File: src/rtl/snake_dir_ctrl.sv
// snake_dir_ctrl: synchronise, debounce and edge-detect the direction keys, then queue legal turns for the core's step tick.
// Define TURN_QUEUE_EN for a 2-entry turn FIFO; otherwise a single latest-wins holding register is used.
module snake_dir_ctrl #(
  parameter int         DEBOUNCE_CYCLES = 250000,
  parameter logic [1:0] INIT_DIR        = 2'd0
) (
  input  logic       CLOCK_50,
  input  logic       rst_n,
  input  logic [3:0] key_n,
  input  logic       step,
  input  logic       game_active,
  output logic [1:0] dir,
  output logic       turn_pending,
  output logic [3:0] press,
  output logic [7:0] drop_count
);
  localparam int CW = $clog2(DEBOUNCE_CYCLES);
  logic [3:0]    r_sync1, r_sync2, r_stable, w_flip;
  logic [CW-1:0] r_cnt [4];
  logic          r_ga_d;
  logic [1:0]    r_q0, r_qn;
  logic [1:0]    w_q0n, w_qnn, w_cand, w_ref;
  logic [2:0]    w_nset, w_drop;
  logic [8:0]    w_sum;
  logic          w_any, w_illegal, w_block, w_pop, w_push, w_live;
  always_comb
    for (int i = 0; i < 4; i++)
      w_flip[i] = (r_sync2[i] != r_stable[i]) && (r_cnt[i] == CW'(DEBOUNCE_CYCLES - 1));
  always_ff @(posedge CLOCK_50 or negedge rst_n)
    if (!rst_n) begin
      r_sync1  <= '1;
      r_sync2  <= '1;
      r_stable <= '1;
      press    <= '0;
      for (int i = 0; i < 4; i++) r_cnt[i] <= '0;
    end else begin
      r_sync1  <= key_n;
      r_sync2  <= r_sync1;
      r_stable <= r_stable ^ w_flip;
      press    <= w_flip & r_stable;
      for (int i = 0; i < 4; i++)
        r_cnt[i] <= (r_sync2[i] == r_stable[i] || w_flip[i]) ? '0 : r_cnt[i] + 1'b1;
    end
  assign w_any  = |press;
  assign w_cand = press[0] ? 2'd0 : press[1] ? 2'd1 : press[2] ? 2'd2 : 2'd3;
  assign w_nset = 3'(press[0]) + 3'(press[1]) + 3'(press[2]) + 3'(press[3]);
  assign w_live = game_active & r_ga_d;
  assign w_pop  = step & (r_qn != 2'd0);
`ifdef TURN_QUEUE_EN
  logic [1:0] r_q1, w_q1n;
  // New turns are judged against the last queued turn, so UP then LEFT chains legally.
  assign w_ref   = (r_qn == 2'd2) ? r_q1 : (r_qn == 2'd1) ? r_q0 : dir;
  assign w_block = (r_qn == 2'd2);
  always_comb begin
    w_q0n = w_pop ? r_q1 : r_q0;
    w_q1n = r_q1;
    w_qnn = w_pop ? r_qn - 2'd1 : r_qn;
    if (w_push) begin
      if (w_qnn == 2'd0) w_q0n = w_cand;
      else w_q1n = w_cand;
      w_qnn = w_qnn + 2'd1;
    end
  end
`else
  assign w_ref   = dir;
  assign w_block = 1'b0;
  always_comb begin
    w_q0n = w_push ? w_cand : r_q0;
    w_qnn = w_push ? 2'd1 : w_pop ? 2'd0 : r_qn;
  end
`endif
  assign w_illegal = (w_cand == w_ref) || (w_cand == (w_ref ^ 2'd2));
  assign w_push    = w_any & ~w_illegal & ~w_block;
  assign w_drop    = w_any ? w_nset - 3'd1 + 3'(w_illegal | w_block) : 3'd0;
  assign w_sum     = {1'b0, drop_count} + {6'd0, w_drop};
  always_ff @(posedge CLOCK_50 or negedge rst_n)
    if (!rst_n) begin
      r_ga_d       <= 1'b0;
      dir          <= INIT_DIR;
      r_q0         <= '0;
      r_qn         <= '0;
      turn_pending <= 1'b0;
      drop_count   <= '0;
`ifdef TURN_QUEUE_EN
      r_q1         <= '0;
`endif
    end else begin
      r_ga_d <= game_active;
      if (w_live) begin
        r_q0         <= w_q0n;
        r_qn         <= w_qnn;
        turn_pending <= (w_qnn != 2'd0);
        drop_count   <= w_sum[8] ? 8'hFF : w_sum[7:0];
        if (w_pop) dir <= r_q0;
`ifdef TURN_QUEUE_EN
        r_q1         <= w_q1n;
`endif
      end else begin
        r_qn         <= '0;
        turn_pending <= 1'b0;
        if (game_active) dir <= INIT_DIR;
      end
    end
endmodule

File: config.mk
export PLATFORM = ihp-sg13g2
export DESIGN_NAME = snake_dir_ctrl
export DESIGN_NICKNAME = d
export VERILOG_FILES = /design/src/rtl/snake_dir_ctrl.sv
export SDC_FILE = /design/constraint.sdc
export NUM_CORES = 1
export LEC_CHECK = 0
export BUFFER_PORTS_ARGS = -buffer_cell sg13g2_buf_2
export CAP_MARGIN = 0
export CORE_ASPECT_RATIO = 1.4
export CORE_MARGIN = 20
export CORE_UTILIZATION = 56
export CTS_BUF_LIST = sg13g2_buf_2
export DETAILED_ROUTE_END_ITERATION = 8
export HOLD_SLACK_MARGIN = 0.12
export PLACE_DENSITY_LB_ADDON = 0.15
export SLEW_MARGIN = 20
export SYNTH_ARGS = -nofsm -noshare
export SYNTH_HDL_FRONTEND = slang
export SYNTH_SLANG_ARGS = --single-unit
File: constraint.sdc
create_clock -name CLOCK_50 -period 1.2 [get_ports CLOCK_50]
set_input_delay 0 -clock CLOCK_50 [delete_from_list [all_inputs] [get_ports CLOCK_50]]
set_output_delay 0 -clock CLOCK_50 [all_outputs]
set_load 0.1 [all_outputs]
==> results.md, run 1 <==
* FF-to-FF Start: press[1]$_DFF_PN0_
* Setup crit start: press[1]$_DFF_PN0_
* Fin. Hold Viols at 0
* Unrepaired setup endpoints after global routing: yes
* Global-route wire length before repair at approximately 22 mm
* Vias in the first global route at between 3k and 4k
* Worst Path Arrival at 1.43 ns
* Starting density of the core at 0.585
* Core ar. at around 16,000 µm²
* Die Span X at roughly 150 µm
* Cell count after placement at approximately 560
* Startpoint types: flip-flop
* Synthesized instance count at 516
* Syn Nets at 524
* Top post-synthesis cells by count: 104 x dfrbpq_1, 83 x nor2_1, 44 x xnor2_1
* Max H-tree Level at 4
* Tcrit/Tclk final at 0.998
* Ratio of cells with drive above 1 in the final layout at 0.178
* Yosys top cell by area: dfrbpq_1
* Routed wl Metal4 at approximately 500 µm
* Power per cell area at 572 nW/µm²
* Die Area at 28,900 µm²
* Slowest CP cell: dfrbpq_2
* CP peak stage delay at 0.25 ns
* Layout area overhead at 11.4%
* ANT nets after route at 0
* Synthesized cell area at 9390 µm²
* Post-synth top area share at 0.542
* Most frequent CP cell: o21ai_1
* Slew margin rel. at 0.897
* Yosys reg bits at 104
* Worst-Skew Late Latency at 0.34 ns
* Power consumption at 5.99 mW
* Setup ws final at 0.00272 ns
* N_diodes at 0
* Critical Path Sink Type: flip-flop
* Routed via count at 3,784
* WL/cell at slightly above 20 µm
* Root Driver: buf_2
* IO Count at 23
* CP max FO at 7
* Slew Limit Fails at 0
* Number of max-fanout violations in the final report at 1
* Top_reg_cell synth: dfrbpq_1
* Critical-path cell list: buf_1 > and3_1 > a221oi_1 > a21oi_1 > o21ai_1 > xnor2_1 > o21ai_1
* Hold_sp: r_sync1[2]$_DFF_PN1_
* Syn Area/Cell at 18.2 µm²
* Post-DP HPWL at approximately 9.6 mm
* FP Rows at 39
* Hold Crit Class: reg -> reg
* Gr usage total at 0.0642
* WL Metal2 at 7.57 mm
* Tapcells at 0
* FMAX at ~840 MHz
* Outcome: finished, violations left
* VDD IR max at 0.00588 V
* DR pass1 iterations at 5
* Number of CTS-inserted buffers at 17
* Nets at 630
* GP Congestion at around 0.47
* IO Port Bufs at 22
* Violated checks: fanout limit
* Yosys warnings at 1
* Clock skew at roughly 0.0083 ns
* WS Path Type: reg -> reg
* Critical path required time at 1.43 ns
* Most common cell in the netlist: dfrbpq_1
* Min Tclk post-route at 1.20 ns
* DRC Markers at 0
* Largest net degree at the start of global routing at 17
* Iteration-0 DRC Markers at about 190
* Die height at 193 µm
* Uppermost layer routed: Metal5
* Distinct cell type count after synthesis at 33
* Largest cells by area after synthesis: dfrbpq_1 54%, xnor2_1 6.8%, nor2_1 6.4%
* Routed wire length at 13.0 mm
* CTS Sinks at around 100
* Pre-CTS WS at around 0.018 ns
* Sequential area share after synthesis at 0.542
* TritonCTS clock tree: built
* CTS Buffer Depth at 2
* Leak Pwr at slightly above 400 nW
* Final std cells w/o fill at 635
* Final setup violation count at 0
* Slew @ Worst Pin at 0.258 ns
* Initial antenna violation count at 0
* Via density at 5.96
* Grt total ovfl at 0
* Max-Cap Viols at 0
* Metal3 routed WL at 4.91 mm
* CTS clk-pin slew, worst paths at ~0.080 ns
## logic make-up (layout without fill, tap and decap cells)
kind of cell | after synthesis | in the layout | synth area share
simple gates | 228 | 228 | 0.216
mux | 12 | 12 | 0.0232
compound gates | 38 | 38 | 0.0398
buf+inv | 58 | 177 | 0.0610
xor+xnor | 76 | 76 | 0.117
flops | 104 | 104 | 0.542
## final timing paths
path                                        endpoint  slack (ns)  depth (start not counted)
hold / removal                  r_sync2[2]$_DFF_PN1_        0.21                          0
max in group asynchronous        r_cnt[64]$_DFF_PN0_        0.46                          4
min in group asynchronous      r_stable[0]$_DFF_PN1_        0.28                          2
setup reg to reg           drop_count[1]$_DFFE_PN0P_       0.003                          7
hold reg to reg                 r_sync2[2]$_DFF_PN1_        0.21                          0
setup / recovery           drop_count[1]$_DFFE_PN0P_       0.003                          7
## area by class of cell
cell class              count  area (µm²)
clock buffers              24         218
fillers                   770        5600
repair buffers            117        1090
flip-flops and latches    104        5120
clock inverters             8        43.5
inverters                  28         165
multi-input cells         354        3820
## worst max-delay path: cells and delay by family (launching register included)
| family | cells | cell delay, ns |
|---|---|---|
| XOR/XNOR | 1 | 0.12 |
| AND/OR/NAND/NOR | 1 | 0.13 |
| buffers and inverters | 1 | 0.16 |
| AO/OA/AOI/OAI | 4 | 0.44 |
| flip-flops | 1 | 0.25 |
## flip-flops by register name, indices dropped and copies added (netlist names)
name,cells
press,4
r_sync2,4
dir,2
r_stable,4
r_sync1,4
r_qn,2
r_q0,2
r_ga_d,1
r_cnt,72
turn_pending,1
drop_count,8
## metrics by stage
step	utilization	area [µm²]	setup TNS [ns]	hold slack (ns)
finish	0.652	10500	0	0.215
global route	0.652	10500	-0.466	0.222
CTS	0.632	10200	0	0.140
detailed placement	0.602	9680	0	0.106
global placement	0.602	9680	0	0.105
floorplan	-	9420	-0.734	0.0322
## timing repair
| item | 4_1_cts | 5_1_grt |
|---|---|---|
| pin swaps | 3 | 21 |
| gates resized for setup | 1 | 30 |
| endpoints found under the hold margin | 34 | 1 |
| setup endpoints to repair | 6 | 73 |
| setup buffers | 3 | 24 |
| hold buffers | 12 | 1 |
| cloned | 0 | 0 |
## where the power goes
group	internal [mW]	switching, mW
Sequential	4.67	0.0223
Clock	0.408	0.707
Combinational	0.0760	0.0997
## layout by cell type, fill, tap and decap left out, types with 2 or more instances in the layout
cell type	synthesis	layout
nand2_1	36	35
and3_1	2	2
xnor2_1	44	44
nor2_1	83	78
inv_1	27	35
and2_1	8	7
nor4_2	4	5
a22oi_1	5	5
nand2b_1	11	8
dfrbpq_1	104	88
a21oi_1	15	13
or2_1	3	3
nor3_1	10	5
buf_4	11	6
mux2_1	12	12
nand4_1	30	30
xor2_1	32	32
dlygate4sd3_1	0	13
a221oi_1	2	2
nor2_2	0	5
nor4_1	13	12
nor2b_1	2	2
dfrbpq_2	0	16
o21ai_1	14	14
a21oi_2	0	2
buf_2	10	61
nor3_2	4	9
buf_1	4	60
nand3_1	19	19
nand2b_2	0	3
## per-layer routing
layer,GRT usage,up-vias
Metal1,-,2025
Metal2,0.177,1646
Metal3,0.0893,109
Metal4,0.000321,4
Metal5,0,-
No activity file was read; power rests on OpenSTA's default activity.
==> run 2: changes to the inputs <==
--- a/config.mk
+++ b/config.mk
@@ -9,7 +9,7 @@
 export CAP_MARGIN = 0
 export CORE_ASPECT_RATIO = 1.4
 export CORE_MARGIN = 20
-export CORE_UTILIZATION = 56
+export CORE_UTILIZATION = 55
 export CTS_BUF_LIST = sg13g2_buf_2
 export DETAILED_ROUTE_END_ITERATION = 8
 export HOLD_SLACK_MARGIN = 0.12
==> results.md, run 2 (same netlist as run 1, synthesis figures left out) <==
* Root Driver: buf_2
* Unrepaired setup endpoints after global routing: yes
* Final setup violation count at 1 (+1)
* IO Port Bufs at 22 (unchanged)
* WL/cell at 21.3 µm (+3.9%)
* Setup ws final at -0.0120 ns (-0.0147 ns)
* Die height at 195 µm (+0.72%)
* Tcrit/Tclk final at 1.01 (+0.0122)
* Worst Path Arrival at 1.46 ns (+0.03 ns)
* DR pass1 iterations at 4 (-1)
* Largest Register: r_cnt
* FMAX at 825 MHz (-1.2%)
* Reg2Reg Setup Slack at -0.01 ns (about the same)
* WHS Path Cells at 0 (unchanged)
* Leak Pwr at 431 nW (+6.6%)
* DRC Markers at 0 (unchanged)
* Most frequent cells in the layout: 88 x dfrbpq_1, 79 x nor2_1, 79 x buf_1
* Slew @ Worst Pin at 0.258 ns (-0.00000215 ns)
* Largest net degree at the start of global routing at 17 (unchanged)
* IO Count at 23 (unchanged)
* Fin. Hold Viols at 0 (unchanged)
* FF-to-FF Start: press[3]$_DFF_PN0_
* Ratio of cells with drive above 1 in the final layout at 0.171 (-0.00722)
* TritonCTS clock tree: built
* CTS clk-pin slew, worst paths at 0.08 ns (about the same)
* Grt total ovfl at 0 (unchanged)
* Slew margin rel. at 0.897 (about the same)
* Via density at 5.87 (-1.4%)
* Core ar. at 16,600 µm² (+3.5%)
* WS Path Type: reg -> reg
* CP max FO at 5 (-2)
* Hold Path End: r_sync2[1]$_DFF_PN1_
* Metal3 routed WL at 5.37 mm (+9.3%)
* FP Rows at 40 (+2.6%)
* Iteration-0 DRC Markers at 232 (+24%)
* Power per cell area at 566 nW/µm² (-1.0%)
* Startpoint types: flip-flop
* Largest register FFs at 72 (unchanged)
* ANT nets after route at 0 (unchanged)
* Violated checks: fanout limit, setup timing
* Critical Path Sink Type: flip-flop
* CTS Buffer Depth at 2 (unchanged)
* Layout area overhead at 13.2%
* Top flop regs: r_cnt (72), drop_count (8)
* Min Tclk post-route at 1.21 ns (+0.0147 ns)
* Hold_sp: r_sync1[1]$_DFF_PN1_
* Nets at 651 (+3.3%)
* Routed wire length at 14.0 mm (+7.4%)
* Routed via count at 3,853 (+1.8%)
* Slew Limit Fails at 0 (unchanged)
* VDD IR max at 0.00612 V (+4.0%)
* Number of CTS-inserted buffers at 17 (unchanged)
* Number of max-fanout violations in the final report at 1 (unchanged)
* Power consumption at 6.02 mW (+0.51%)
* Most common cell after layout, fill and taps aside: dfrbpq_1
* Max-Cap Viols at 0 (unchanged)
* Worst-Skew Late Latency at 0.36 ns (+0.02 ns)
* WL Metal2 at 8.25 mm (+9.0%)
* Hold Crit Class: reg -> reg
* Routed wl Metal4 at 367 µm (-27%)
* Clock skew at 0.0154 ns (+0.00707 ns)
* Die Area at 29,300 µm² (+1.4%)
* Reg2Reg Depth at 6 (-1)
* Sum Neg Setup Slack at -0.0120 ns (-0.0120 ns)
* GP Congestion at 0.467 (-1.5%)
* Starting density of the core at 0.565 (-0.0196)
* Outcome: finished, violations left
* Max H-tree Level at 4 (unchanged)
* End of the worst register-to-register path: drop_count[4]$_DFFE_PN0P_
* Initial antenna violation count at 0 (unchanged)
* Vias in the first global route at 3,732 (+2.0%)
* CTS Sinks at 104 (unchanged)
* Gr usage total at 0.0647 (+0.000579)
* Tapcells at 0 (unchanged)
* N_diodes at 0 (unchanged)
* Global-route wire length before repair at 22.2 mm (+3.1%)
* Die Span X at 150 µm (+0.66%)
* Critical path required time at 1.44 ns (about the same)
* Post-DP HPWL at 10.0 mm (+5.1%)
[run 2: what timing repair did]
action,4_1_cts,5_1_grt
pin swaps,4,27
setup buffers,2,27
gates resized for setup,2,32
setup endpoints to repair,14,71
endpoints found under the hold margin,37,0
hold buffers,13,0
[run 2: critical path: stages (launching register included)]
cell and delay, ns:
dfrbpq_2 0.23, and2_2 0.13, or2_1 0.08, a221oi_1 0.07
or4_1 0.28, a21o_2 0.17, mux2_1 0.13
[run 2: per-stage QoR]
step / setup WS, ns / util / hold WS [ns] / std cells / area (µm²)
after floorplan: -0.128 / - / 0.0322 / 516 / 9420
after global placement: 0.00199 / 0.590 / 0.108 / 582 / 9810
final: -0.0120 / 0.640 / 0.205 / 656 / 10600
after CTS: 0.0000487 / 0.620 / 0.201 / 629 / 10300
after detailed placement: -0.00516 / 0.590 / 0.108 / 582 / 9810
after global routing: -0.0535 / 0.640 / 0.194 / 656 / 10600
[run 2: final cells by class]
type / count / area (µm²)
fillers: 809 / 5990
flip-flops and latches: 104 / 5120
multi-input cells: 354 / 3800
repair buffers: 138 / 1280
clock buffers: 24 / 218
inverters: 28 / 165
clock inverters: 8 / 43.5
[run 2: how the worst max path moves through the flow]
stage                        start                         to  slack (ns)  cells after the start
2_1_floorplan   press[1]$_DFF_PN0_  drop_count[4]$_DFFE_PN0P_       -0.13                      8
3_3_place_gp    press[1]$_DFF_PN0_  drop_count[1]$_DFFE_PN0P_       0.002                      7
3_5_place_dp   r_cnt[25]$_DFF_PN0_        r_cnt[27]$_DFF_PN0_      -0.005                      7
4_1_cts        r_cnt[17]$_DFF_PN0_         r_cnt[2]$_DFF_PN0_     0.00005                      7
5_1_grt         press[3]$_DFF_PN0_  drop_count[4]$_DFFE_PN0P_       -0.05                      6
6_report        press[3]$_DFF_PN0_  drop_count[4]$_DFFE_PN0P_       -0.01                      6
[run 2: power breakdown]
part | internal [mW] | switching [mW]
sequential | 4.67 | 0.0207
clock | 0.408 | 0.728
combinational | 0.0844 | 0.106
total | 5.16 | 0.854
[run 2: per-layer routing]
layer	vias to the layer above	GRT usage	part of all wire
Metal5	-	0	0
Metal4	0	0.000304	0.026
Metal3	80	0.0937	0.38
Metal2	1708	0.172	0.59
Metal1	2065	-	-
==> run 3: changes to the inputs <==
--- a/config.mk
+++ b/config.mk
@@ -8,7 +8,7 @@
 export BUFFER_PORTS_ARGS = -buffer_cell sg13g2_buf_2
 export CAP_MARGIN = 0
 export CORE_ASPECT_RATIO = 1.4
-export CORE_MARGIN = 20
+export CORE_MARGIN = 22
 export CORE_UTILIZATION = 55
 export CTS_BUF_LIST = sg13g2_buf_2
 export DETAILED_ROUTE_END_ITERATION = 8
==> results.md, run 3 (same netlist as run 1, synthesis figures left out) <==
* Critical Path Sink Type: flip-flop
* Slew margin rel. at 0.900 (+0.00325)
* CTS clk-pin slew, worst paths at 0.08 ns (about the same)
* Largest net degree at the start of global routing at 17 (unchanged)
* Leak Pwr at 434 nW (+0.65%)
* Global-route wire length before repair at 21.8 mm (-2.0%)
* WHS Path Cells at 0 (unchanged)
* Final setup violation count at 0 (-1)
* Fin. Hold Viols at 0 (unchanged)
* Power consumption at 5.98 mW (-0.62%)
* Post-DP HPWL at 9.59 mm (-4.5%)
* Power per cell area at 572 nW/µm² (+1.1%)
* Largest register FFs at 72 (unchanged)
* Gr usage total at 0.0606 (-0.00413)
* Tapcells at 0 (unchanged)
* Setup crit start: press[0]$_DFF_PN0_
* Number of CTS-inserted buffers at 17 (unchanged)
* Unrepaired setup endpoints after global routing: yes
* Tcrit/Tclk final at 0.996 (-0.0141)
* Outcome: finished, violations left
* Worst-Skew Late Latency at 0.35 ns (about the same)
* FP Rows at 40 (unchanged)
* Metal3 routed WL at 5.28 mm (-1.7%)
* FMAX at 837 MHz (+1.4%)
* End of the worst register-to-register path: drop_count[6]$_DFFE_PN0P_
* Die height at 199 µm (+2.1%)
* IO Port Bufs at 22 (unchanged)
* Violated checks: fanout limit
* Layout area overhead at 11.2%
* Die Area at 30,700 µm² (+4.8%)
* Post-Place Cell Area at 9680 µm² (-1.3%)
* Critical path depth at 7 (+1)
* Routed via count at 3,779 (-1.9%)
* CP max FO at 5 (unchanged)
* Routed wl Metal4 at 396 µm (+7.9%)
* WS Path Type: reg -> reg
* Startpoint types: flip-flop
* DR pass1 iterations at 5 (+1)
* Iteration-0 DRC Markers at 226 (-2.6%)
* Most frequent CP cell: a22oi_1
* Bufs and invs on worst path at 1 (+1)
* Grt total ovfl at 0 (unchanged)
* Core ar. at 16,600 µm² (unchanged)
* Hold Crit Class: reg -> reg
* TritonCTS clock tree: built
* Routed wire length at 13.4 mm (-4.4%)
* Critical path required time at 1.43 ns (about the same)
* Via density at 5.89 (+0.22%)
* Min Tclk post-route at 1.20 ns (-0.0169 ns)
* WL Metal2 at 7.70 mm (-6.7%)
* Critical-path cell list: nor2b_2 > a22oi_1 > o21ai_1 > a22oi_1 > buf_1 > a21oi_2 > mux2_1
* Final Cell Area at 10,400 µm² (-1.7%)
* Slowest CP cell: dfrbpq_2
* DRC Markers at 0 (unchanged)
* Reg2Reg Depth at 7 (+1)
* CTS Buffer Depth at 2 (unchanged)
* Worst Path Arrival at 1.43 ns (-0.03 ns)
* Slew Limit Fails at 0 (unchanged)
* Nets at 638 (-2.0%)
* FF-to-FF Start: press[0]$_DFF_PN0_
* Number of max-fanout violations in the final report at 1 (unchanged)
* WL/cell at 20.8 µm (-2.3%)
* Root Driver: buf_2
* CTS Sinks at 104 (unchanged)
* N_diodes at 0 (unchanged)
* Most frequent cells in the layout: 90 x dfrbpq_1, 81 x nor2_1, 67 x buf_1
* Most common cell after layout, fill and taps aside: dfrbpq_1
* Slew @ Worst Pin at 0.250 ns (-0.00815 ns)
* Worst setup path endpoint: drop_count[6]$_DFFE_PN0P_
* CP delay by family, top: compound AO/OA/AOI/OAI gates
* Reg2Reg Setup Slack at 0.005 ns (+0.02 ns)
* Ratio of cells with drive above 1 in the final layout at 0.162 (-0.00874)
* Starting density of the core at 0.565 (unchanged)
* Largest Register: r_cnt
* ANT nets after route at 0 (unchanged)
* Hold WS at 0.207 ns (+0.00231 ns)
* Initial antenna violation count at 0 (unchanged)
* VDD IR max at 0.00706 V (+15%)
* Max H-tree Level at 4 (unchanged)
* CP peak stage delay at 0.22 ns (-0.06 ns)
* IO Count at 23 (unchanged)
* Top flop regs: r_cnt (72), drop_count (8)
* GP Congestion at 0.534 (+14%)
* Die Span X at 154 µm (+2.7%)
* Max-Cap Viols at 0 (unchanged)
* Clock skew at 0.0148 ns (-0.000608 ns)
* Vias in the first global route at 3,720 (-0.32%)
[run 3: layout make-up]
type,count,area [µm²]
flip-flops and latches,104,5120
multi-input cells,354,3790
fillers,842,6170
clock buffers,23,209
repair buffers,125,1120
inverters,28,165
clock inverters,8,43.5
[run 3: worst register-to-register path: stages (launching register included)]
cell,delay (ns)
dfrbpq_2,0.22
nor2b_2,0.15
a22oi_1,0.10
o21ai_1,0.11
a22oi_1,0.15
buf_1,0.11
a21oi_2,0.09
mux2_1,0.17
[run 3: worst min-delay path by stage]
stage                                    start                    to  slack [ns]
after CTS                                 step     r_qn[1]$_DFF_PN0_        0.15
final                     r_sync1[0]$_DFF_PN1_  r_sync2[0]$_DFF_PN1_        0.21
after detailed placement              key_n[2]  r_sync1[2]$_DFF_PN1_        0.11
after global placement             game_active      r_ga_d$_DFF_PN0_        0.11
after global routing      r_sync1[0]$_DFF_PN1_  r_sync2[0]$_DFF_PN1_        0.22
after floorplan                    game_active      r_ga_d$_DFF_PN0_        0.03
[run 3: per-stage QoR]
stage,cells,util,setup TNS (ns),worst slack [ns]
final,642,0.629,0,0.00494
after global routing,642,0.629,-0.996,-0.0956
after CTS,618,0.612,0,0.00269
after detailed placement,570,0.583,0,0.0119
after global placement,570,0.583,0,0.0330
after floorplan,516,-,-0.734,-0.128
[run 3: timing repair]
action                                  CTS  global route
hold endpoints to repair                 32             1
gates resized for setup                   1            25
endpoints found under the setup margin    5            71
setup buffers                             5            23
hold buffers                             12             1
pin swaps                                 5            22
[run 3: metal layers]
metal | vias up | part of all wire | GRT usage
Metal1 | 2041 | - | -
Metal3 | 84 | 0.39 | 0.0849
Metal5 | - | 0 | 0
Metal4 | 0 | 0.030 | 0
Metal2 | 1654 | 0.58 | 0.168
[run 3: report_power, final]
part | internal (mW) | total [mW] | switching, mW
clock network | 0.392 | 1.12 | 0.724
registers | 4.67 | 4.69 | 0.0199
logic | 0.0733 | 0.174 | 0.101
